$ cat src/rtl/execute_stage_mdu.sv
// RV32 EX stage: forwarding, ALU, branch/jump resolution and a
// multi-cycle RV32M unit that holds the pipeline through stallE.
module execute_stage_mdu #(
  parameter int XLEN       = 32,
  parameter int MUL_STAGES = 2,
  parameter bit ENABLE_M   = 1'b1
) (
  input  logic            clk,
  input  logic            rst,
  input  logic            validE,
  input  logic            flushE,
  input  logic [XLEN-1:0] pcE,
  input  logic [XLEN-1:0] rd1E,
  input  logic [XLEN-1:0] rd2E,
  input  logic [XLEN-1:0] extImmE,
  input  logic [3:0]      aluControlE,
  input  logic            aluSrcE,
  input  logic            mdEnE,
  input  logic [2:0]      mdOpE,
  input  logic            branchE,
  input  logic [2:0]      branchTypeE,
  input  logic            jumpE,
  input  logic            jalrE,
  input  logic [1:0]      forwardAE,
  input  logic [1:0]      forwardBE,
  input  logic [XLEN-1:0] aluResultM,
  input  logic [XLEN-1:0] resultW,
  output logic [XLEN-1:0] aluResultE,
  output logic [XLEN-1:0] writeDataE,
  output logic [XLEN-1:0] branchTargetE,
  output logic            branchTakenE,
  output logic            stallE
);

  localparam int SW = $clog2(XLEN);

  logic [XLEN-1:0] srcA;
  logic [XLEN-1:0] fwdB;
  logic [XLEN-1:0] srcB;
  logic [XLEN-1:0] alu_out;
  logic [XLEN-1:0] jsum;
  logic [XLEN-1:0] md_res;
  logic            md_stall;
  logic            md_done;
  logic            cond;

  always_comb begin
    unique case (forwardAE)
      2'b10:   srcA = aluResultM;
      2'b01:   srcA = resultW;
      default: srcA = rd1E;
    endcase
    unique case (forwardBE)
      2'b10:   fwdB = aluResultM;
      2'b01:   fwdB = resultW;
      default: fwdB = rd2E;
    endcase
  end

  assign srcB       = aluSrcE ? extImmE : fwdB;
  assign writeDataE = fwdB;

  always_comb begin
    alu_out = '0;
    unique case (aluControlE)
      4'd0:    alu_out = srcA + srcB;
      4'd1:    alu_out = srcA - srcB;
      4'd2:    alu_out = srcA & srcB;
      4'd3:    alu_out = srcA | srcB;
      4'd4:    alu_out = srcA ^ srcB;
      4'd5:    alu_out = {{(XLEN-1){1'b0}},
                          $signed(srcA) < $signed(srcB)};
      4'd6:    alu_out = {{(XLEN-1){1'b0}}, srcA < srcB};
      4'd7:    alu_out = srcA << srcB[SW-1:0];
      4'd8:    alu_out = srcA >> srcB[SW-1:0];
      4'd9:    alu_out = $signed(srcA) >>> srcB[SW-1:0];
      4'd10:   alu_out = srcB;
      default: alu_out = '0;
    endcase
  end

  // compares always use rs2, never the immediate
  always_comb begin
    unique case (branchTypeE)
      3'b000:  cond = srcA == fwdB;
      3'b001:  cond = srcA != fwdB;
      3'b100:  cond = $signed(srcA) < $signed(fwdB);
      3'b101:  cond = $signed(srcA) >= $signed(fwdB);
      3'b110:  cond = srcA < fwdB;
      3'b111:  cond = srcA >= fwdB;
      default: cond = 1'b0;
    endcase
  end

  assign jsum = srcA + extImmE;

  assign branchTargetE = jalrE
    ? (jsum & ~{{(XLEN-1){1'b0}}, 1'b1})
    : pcE + extImmE;

  assign branchTakenE = ~rst & validE & ~flushE &
    ((branchE & cond) | jumpE | jalrE);

  assign aluResultE = md_done ? md_res
    : (jumpE | jalrE) ? pcE + XLEN'(4)
    : alu_out;

  assign stallE = md_stall;

  if (ENABLE_M) begin : g_mdu
    localparam int CMAX = (XLEN > MUL_STAGES) ? XLEN : MUL_STAGES;
    localparam int CW   = $clog2(CMAX + 1);
    localparam logic [CW-1:0] MUL_LAST = CW'(MUL_STAGES - 1);
    localparam logic [CW-1:0] DIV_LAST = CW'(XLEN - 1);
    localparam logic [1:0] IDLE = 2'd0;
    localparam logic [1:0] MUL  = 2'd1;
    localparam logic [1:0] DIV  = 2'd2;
    localparam logic [1:0] DONE = 2'd3;
    localparam logic [XLEN-1:0] MIN_INT = {1'b1, {(XLEN-1){1'b0}}};

    logic [1:0]        state;
    logic [CW-1:0]     cnt;
    logic [2:0]        op;
    logic [XLEN-1:0]   opa;
    logic [XLEN-1:0]   opb;
    logic [XLEN-1:0]   rr;
    logic [XLEN-1:0]   res;
    logic              qneg;
    logic              rneg;
    logic              div_s;
    logic              a_neg;
    logic              b_neg;
    logic              div0;
    logic              ovf;
    logic              a_s;
    logic              b_s;
    logic [XLEN-1:0]   a_mag;
    logic [XLEN-1:0]   b_mag;
    logic [XLEN-1:0]   spec;
    logic [XLEN-1:0]   q_nx;
    logic [XLEN-1:0]   r_nx;
    logic [XLEN-1:0]   d_res;
    logic [XLEN-1:0]   mul_res;
    logic [XLEN:0]     r_sh;
    logic [XLEN:0]     diff;
    logic [2*XLEN-1:0] prod;

    assign div_s = ~mdOpE[0];
    assign a_neg = div_s & srcA[XLEN-1];
    assign b_neg = div_s & fwdB[XLEN-1];
    assign a_mag = a_neg ? -srcA : srcA;
    assign b_mag = b_neg ? -fwdB : fwdB;
    assign div0  = fwdB == '0;
    assign ovf   = div_s & (srcA == MIN_INT) & (fwdB == '1);
    assign spec  = div0
      ? (mdOpE[1] ? srcA : '1)
      : (mdOpE[1] ? '0 : MIN_INT);

    // opa doubles as the quotient shift register while dividing
    assign r_sh  = {rr, opa[XLEN-1]};
    assign diff  = r_sh - {1'b0, opb};
    assign r_nx  = diff[XLEN] ? r_sh[XLEN-1:0] : diff[XLEN-1:0];
    assign q_nx  = {opa[XLEN-2:0], ~diff[XLEN]};
    assign d_res = op[1]
      ? (rneg ? -r_nx : r_nx)
      : (qneg ? -q_nx : q_nx);

    assign a_s  = op[1:0] != 2'b11;
    assign b_s  = op[1:0] == 2'b01;
    assign prod = {{XLEN{a_s & opa[XLEN-1]}}, opa} *
                  {{XLEN{b_s & opb[XLEN-1]}}, opb};
    assign mul_res = (op[1:0] == 2'b00)
      ? prod[XLEN-1:0]
      : prod[2*XLEN-1:XLEN];

    always_ff @(posedge clk) begin
      if (rst) begin
        state <= IDLE;
        cnt   <= '0;
        op    <= '0;
        opa   <= '0;
        opb   <= '0;
        rr    <= '0;
        res   <= '0;
        qneg  <= 1'b0;
        rneg  <= 1'b0;
      end else if (flushE) begin
        state <= IDLE;
        cnt   <= '0;
      end else begin
        unique case (state)
          IDLE: begin
            if (validE & mdEnE) begin
              op  <= mdOpE;
              cnt <= '0;
              rr  <= '0;
              if (!mdOpE[2]) begin
                opa   <= srcA;
                opb   <= fwdB;
                state <= MUL;
              end else if (div0 | ovf) begin
                res   <= spec;
                state <= DONE;
              end else begin
                opa   <= a_mag;
                opb   <= b_mag;
                qneg  <= a_neg ^ b_neg;
                rneg  <= a_neg;
                state <= DIV;
              end
            end
          end
          MUL: begin
            if (cnt == MUL_LAST) begin
              res   <= mul_res;
              state <= DONE;
            end else begin
              cnt <= cnt + CW'(1);
            end
          end
          DIV: begin
            opa <= q_nx;
            rr  <= r_nx;
            if (cnt == DIV_LAST) begin
              res   <= d_res;
              state <= DONE;
            end else begin
              cnt <= cnt + CW'(1);
            end
          end
          DONE: state <= IDLE;
        endcase
      end
    end

    assign md_stall = ~rst & ~flushE &
      (((state == IDLE) & validE & mdEnE) |
       (state == MUL) | (state == DIV));
    assign md_done = state == DONE;
    assign md_res  = res;
  end else begin : g_nomdu
    assign md_stall = 1'b0;
    assign md_done  = 1'b0;
    assign md_res   = '0;
  end

endmodule
$ cat config.mk
export PLATFORM = ihp-sg13g2
export DESIGN_NAME = execute_stage_mdu
export DESIGN_NICKNAME = d
export VERILOG_FILES = /design/src/rtl/execute_stage_mdu.sv
export SDC_FILE = /design/constraint.sdc
export NUM_CORES = 2
export LEC_CHECK = 0
export BUFFER_PORTS_ARGS = -buffer_cell sg13g2_buf_2
export CAP_MARGIN = 5
export CORE_MARGIN = 22
export CORE_UTILIZATION = 29
export DETAILED_ROUTE_END_ITERATION = 12
export PLACE_DENSITY_LB_ADDON = 0.3
export SLEW_MARGIN = 10
export SYNTH_ARGS = -nofsm -noshare
export SYNTH_HDL_FRONTEND = slang
export SYNTH_SLANG_ARGS = --single-unit
$ cat constraint.sdc
create_clock -name clk -period 10 [get_ports clk]
set_input_delay 1.5 -clock clk [delete_from_list [all_inputs] [get_ports clk]]
set_output_delay 1.5 -clock clk [all_outputs]
set_load 0.005 [all_outputs]
### After elaboration in Yosys (flattened, before gate mapping)

Index checks and enable logic that the tools add are counted.

| operators by class | value |
|---|---|
| bitwise gates (word level) | 30 |
| add/subtract/negate cells | 11 |
| multiplexer cells | 42 |
| reductions and logical operators | 16 |
| magnitude comparators | 6 |
| multiply operators | 1 |
| shift-type cells | 3 |
| eq/ne operators | 39 |

Operator list:

| cell | number |
|---|---|
| two-way mux 32 bit | 25 |
| one-hot mux 32 bit (11 select lines) | 1 |
| one-hot mux 32 bit (2 select lines) | 4 |
| less-than comparator 32 bit | 4 |
| negation 32 bit | 4 |
| adder 32 bit | 3 |
| one-hot mux 32 bit (3 select lines) | 1 |
| == test 32 bit, second input constant | 2 |
| greater-or-equal comparator 32 bit | 2 |
| multiplier 33 x 33 -> 64 bit | 1 |
| subtractor 33 x 32 -> 33 bit | 1 |
| adder 32 x 3 -> 32 bit, second input constant | 1 |
| AND 32 bit | 1 |
| == test 32 bit | 1 |
| logical NOT 32 bit | 1 |
| inequality test 32 bit | 1 |
| bitwise OR 32 bit | 1 |
| left shift 32 x 5 -> 32 bit | 1 |
| right shift 32 x 5 -> 32 bit | 1 |
| >>> shifter 32 x 5 -> 32 bit | 1 |
| subtractor 32 bit | 1 |
| bitwise XOR 32 bit | 1 |
| two-way mux 6 bit | 3 |
| inequality test 2 bit, second input constant | 9 |
| other kinds (31) | 77 |

| storage, ports and cells | value |
|---|---|
| output and inout bits | 98 |
| logic and storage cells | 157 |
| input bits | 215 |
| register bits | 140 |

### Logic depth before layout (Yosys ltp)

| depth | value |
|---|---|
| depth after elaboration | 10 |
| mapped depth | 54 |
| depth with buffers taken out | 38 |

### Worst setup path after synthesis

Ideal clock, no wire load.

| timing path | value |
|---|---|
| kind | in2out |
| from | input port forwardBE[0] |
| to | output port aluResultE[30] |
| data required time | 8500 ps |
| arrival | 6402 ps |
| stages on the path | 47 |
| path slack | 2098 ps |
| buffers on the path | 9 |
| cells stage by stage | buf_2 > buf_4 > mux2_1 > mux2_1 > buf_4 > nor3_1 > nor3_1 > o21ai_1 > nand3_1 > buf_1 > a221oi_1 > buf_1 > o21ai_1 > a21o_1 > a21o_1 > buf_2 > o21ai_1 > a21oi_1 > (+11 left out) > o21ai_1 > buf_1 > a21oi_1 > a22oi_1 > a21oi_1 > nand2_1 > and2_1 > a21oi_1 > a21oi_1 > a21o_1 > o21ai_1 > a21oi_1 > nor2b_1 > nor2_1 > a21o_1 > mux2_1 > nand3_1 > a221oi_1 |

| between the ends | value |
|---|---|
| word-level cells in the longest chain between the ends | 7 |
| elaborated cells between the ends (all ways) | 15 |
| those cells by class | 2 x add/sub; 2 x eq/ne; 3 x shift; 5 x mux; 3 x bitwise |

RTL lines:

| item | RTL line | RTL |
|---|---|---|
| start: declaration | 25 | `input logic [1:0] forwardBE,` |
| == test 2 x 1 -> 1 bit / == test 2 bit (equally long branches) | 53 | `unique case (forwardBE)` |
| one-hot mux 32 bit (2 select lines) * | 53 |  |
| via writeDataE[2] | 29 | `output logic [XLEN-1:0] writeDataE,` |
| two-way mux 32 bit * | 60 | `assign srcB = aluSrcE ? extImmE : fwdB;` |
| subtractor 32 bit, or another cell as far along | 67 | `4'd1: alu_out = srcA - srcB;` |
| one-hot mux 32 bit (11 select lines) * | 65 | `unique case (aluControlE)` |
| two-way mux 32 bit * | 105 | `: (jumpE \| jalrE) ? pcE + XLEN'(4)` |
| two-way mux 32 bit * | 104 | `assign aluResultE = md_done ? md_res` |
| end: declaration | 28 | `output logic [XLEN-1:0] aluResultE,` |

The timed path passes the listed nets; every way through them passes the cells marked *.

### Worst setup path in the final report

| timing path | value |
|---|---|
| from | input port forwardBE[0] |
| to | output port aluResultE[31] |

| between the ends | value |
|---|---|
| word-level cells in the longest chain between the ends | 7 |
| elaborated cells between the ends (all ways) | 15 |
| those cells by class | 2 x add/sub; 2 x eq/ne; 3 x shift; 5 x mux; 3 x bitwise |

RTL lines:

| item | RTL line |
|---|---|
| == test 2 x 1 -> 1 bit / == test 2 bit (equally long branches) | 53 |
| one-hot mux 32 bit (2 select lines) * | 53 |
| two-way mux 32 bit * | 60 |
| subtractor 32 bit, or another cell as far along | 67 |
| one-hot mux 32 bit (11 select lines) * | 65 |
| two-way mux 32 bit * | 105 |
| two-way mux 32 bit * | 104 |

Mark *: on every way between the ends. The rest lies on a longest branch, timed or not.

==> impl_metrics.tcl <==
set metrics [dict create \
    pwr-share-clk_pct 26.1 \
    cp-start-kind "primary input" \
    clock_sinks 140 \
    synth_area_leaders "xnor2_1 19%, nand2_1 10%, o21ai_1 8.9%, a21oi_1 6.4%, nor2_1 6.3%" \
    yosysTopAreaCell "xnor2_1" \
    hold_viol 0 \
    layout_common_cells "2,102 x nand2_1, 1,973 x xnor2_1, 1,466 x o21ai_1, 1,306 x nor2_1, 1,058 x a21oi_1" \
    drive_gt1_share_pct 3.28 \
    cap_violations 0 \
    fanout_violations 1 \
    ant_nets 0 \
    maxSlewHeadroom_pct 58.3 \
    fmax_ghz 0.108 \
    pwr-share-comb_pct 53.0 \
    rsz0062_at_grt "false" \
    first_global_vias 86100 \
    gp_congestion 0.621 \
    syn_inst 14000 \
    reg2regPathDepth 42 \
    root_buffer "buf_16" \
    die_h_um 762 \
    netSwitchingFraction_pct 42.9 \
    syn-mean-instance-area_um2 10.6 \
    drt_first_pass_iters 5 \
    hold_buffers 0 \
    synthesis.area_um2 149000 \
    ios 313 \
    cts_made_buffers 49 \
    powerDensity_nw_per_um2 26.8 \
    tns_ns 0 \
    fin_crit_ns 9.23 \
    num_rows 189 \
    drtIter0Drc 6640 \
    syn_to_final_growth_pct -4.30 \
    min_from "g_mdu.res[24]$_SDFFE_PP0P_" \
    run_status "finished with violations" \
    ir_worst_vdd_mv 2.28 \
    slowest_stage "nor3_1" \
    setup_viol 0 \
    ys_types 44 \
    num_antenna_cells 0 \
    place_hpwl_um 398000 \
    grt_max_degree 17 \
    nets 14000 \
    drc 0 \
    synth_top_area_share_pct 19.2 \
    rr_startpoint "g_mdu.opa[9]$_SDFFE_PP0P_" \
    path_class "primary input to primary output" \
    cts_tree "done" \
    required_ns 8.50 \
    cp-end-kind "primary output" \
    post_cts_resized 0 \
    ys_dominant_reg_cell "dfrbpq_1" \
    wl_metal2_um 209000 \
    fin_util_pct 27.9 \
    violations "fanout limit" \
    power_leakage_nw 23400 \
    final_common_cell "nand2_1" \
    clkLatencyLatePin_ns 0.32 \
    p_int_w 0.00217 \
    core_area_um2 512000 \
    slew_viol_final 0 \
    die_w_um 762 \
    ys_seq_area_share_pct 4.59 \
    route.metal4.wl_um 34100 \
    critPathArrivalTime_ns 7.73 \
    skew_ns 0.0144 \
    cp_max_fo 8 \
    netSwitchingPower_w 0.00165 \
    timing.rr.end "g_mdu.res[29]$_SDFFE_PP0P_" \
    htree_levels 5 \
    taps 0 \
    postCtsSetupRepairBufs 0 \
    tightest_slew_ns 1.05 \
    rrSetupSlack_ns 1.96 \
    synth_seq_cells 140 \
    route.metal3.wl_um 215000 \
    port-buffer-count 312 \
    hold-path-endpoint "g_mdu.res[24]$_SDFFE_PP0P_" \
    min_path_cells 2 \
    clk_pin_slew_ns 0.02 \
    wl_per_cell_um 33.5 \
    finalPower_w 0.00384 \
    grt_remaining_overflow 0 \
    vias 92100 \
    initial_core_util_pct 29.2 \
    antenna_found_initial 11 \
    grt_pass1_wl_um 656000 \
    vias_per_cell 6.69 \
    yosys_warnings 1 \
    hold_class "register to register" \
    seqPwrFrac_pct 20.9 \
    track_usage_pct 9.81 \
    period_share_pct 92.3 \
    design.die.area_um2 580000 \
    slowest_delay_ns 0.33 \
    clock_path_buffers 3 \
    wirelength_um 461000 \
]
==> critical path, delay by kind of cell <==
kind,cells,cell delay [ns]
buffers and inverters,5,0.75
multiplexers,2,0.35
AND/OR/NAND/NOR,11,1.58
AO/OA/AOI/OAI,24,3.52
==> registers in the layout (all words and copies together), names as in the netlist <==
| signal | count |
|---|---|
| g_mdu.rneg | 1 |
| g_mdu.res | 32 |
| g_mdu.qneg | 1 |
| g_mdu.state | 2 |
| g_mdu.rr | 32 |
| g_mdu.cnt | 6 |
| g_mdu.opa | 32 |
| g_mdu.op | 2 |
| g_mdu.opb | 32 |
==> layer usage <==
layer	part of all wire, %	GRT usage, %	up-vias
Metal2	45	21.8	43100
Metal4	7.4	0.874	172
Metal5	0.70	0.145	-
Metal1	-	-	45300
Metal3	47	16.9	3470
==> power by group through the flow <==
| stage | combinational [W] | clock, W | sequential (W) |
|---|---|---|---|
| finish | 0.00203 | 0.00100 | 0.000804 |
| global route | 0.00220 | 0.00101 | 0.000807 |
| CTS | 0.00199 | 0.000983 | 0.000804 |
| detailed placement | 0.00198 | 0 | 0.000810 |
| global placement | 0.00198 | 0 | 0.000810 |
| floorplan | 0.00152 | 0 | 0.000786 |
==> cells in the mapped netlist, types with 236 or more instances <==
cell type / count
nand2_1: 2102
xnor2_1: 1973
o21ai_1: 1466
nor2_1: 1306
buf_1: 1137
a21oi_1: 1058
xor2_1: 587
and2_1: 360
a21o_1: 353
a22oi_1: 335
nand2b_1: 315
inv_1: 312
or2_1: 270
nand3_1: 267
buf_2: 254
nor3_1: 236
==> kinds of logic after synthesis <==
group / synth area share, %
compound gates: 22.9
flops: 4.59
mux: 1.89
simple gates: 31.2
buf+inv: 14.6
xor+xnor: 24.9
other cells: 0.00486
==> metrics by stage <==
stage / hold slack (ns) / setup WS (ns) / cells / area [um2]
after floorplan: 0.278 / 2.10 / 14200 / 150000
after global placement: 0.297 / 0.579 / 13700 / 141000
after detailed placement: 0.300 / 0.596 / 13700 / 141000
after CTS: 0.306 / 0.591 / 13800 / 143000
after global routing: 0.323 / 0.206 / 13800 / 143000
final: 0.310 / 0.774 / 13800 / 143000
==> cell type report <==
| cell class | count | area (um2) |
|---|---|---|
| Fill cell | 36500 | 369000 |
| Multi-Input combinational cell | 11800 | 121000 |
| Timing Repair Buffer | 1342 | 10300 |
| Sequential cell | 140 | 6860 |
| Clock buffer | 49 | 2220 |
| Inverter | 325 | 1800 |
| Tie cell | 140 | 1020 |
| Clock inverter | 12 | 65.3 |
==> how the worst max path moves through the flow <==
stage	from	to	slack [ns]	cells after the start
after floorplan	forwardBE[0]	aluResultE[30]	2.10	47
after global placement	forwardBE[0]	aluResultE[31]	0.58	41
after detailed placement	forwardBE[0]	aluResultE[31]	0.60	41
after CTS	forwardBE[0]	aluResultE[31]	0.59	41
after global routing	forwardAE[0]	aluResultE[31]	0.21	42
final	forwardBE[0]	aluResultE[31]	0.77	42
Power figures use the tool's default switching activity.
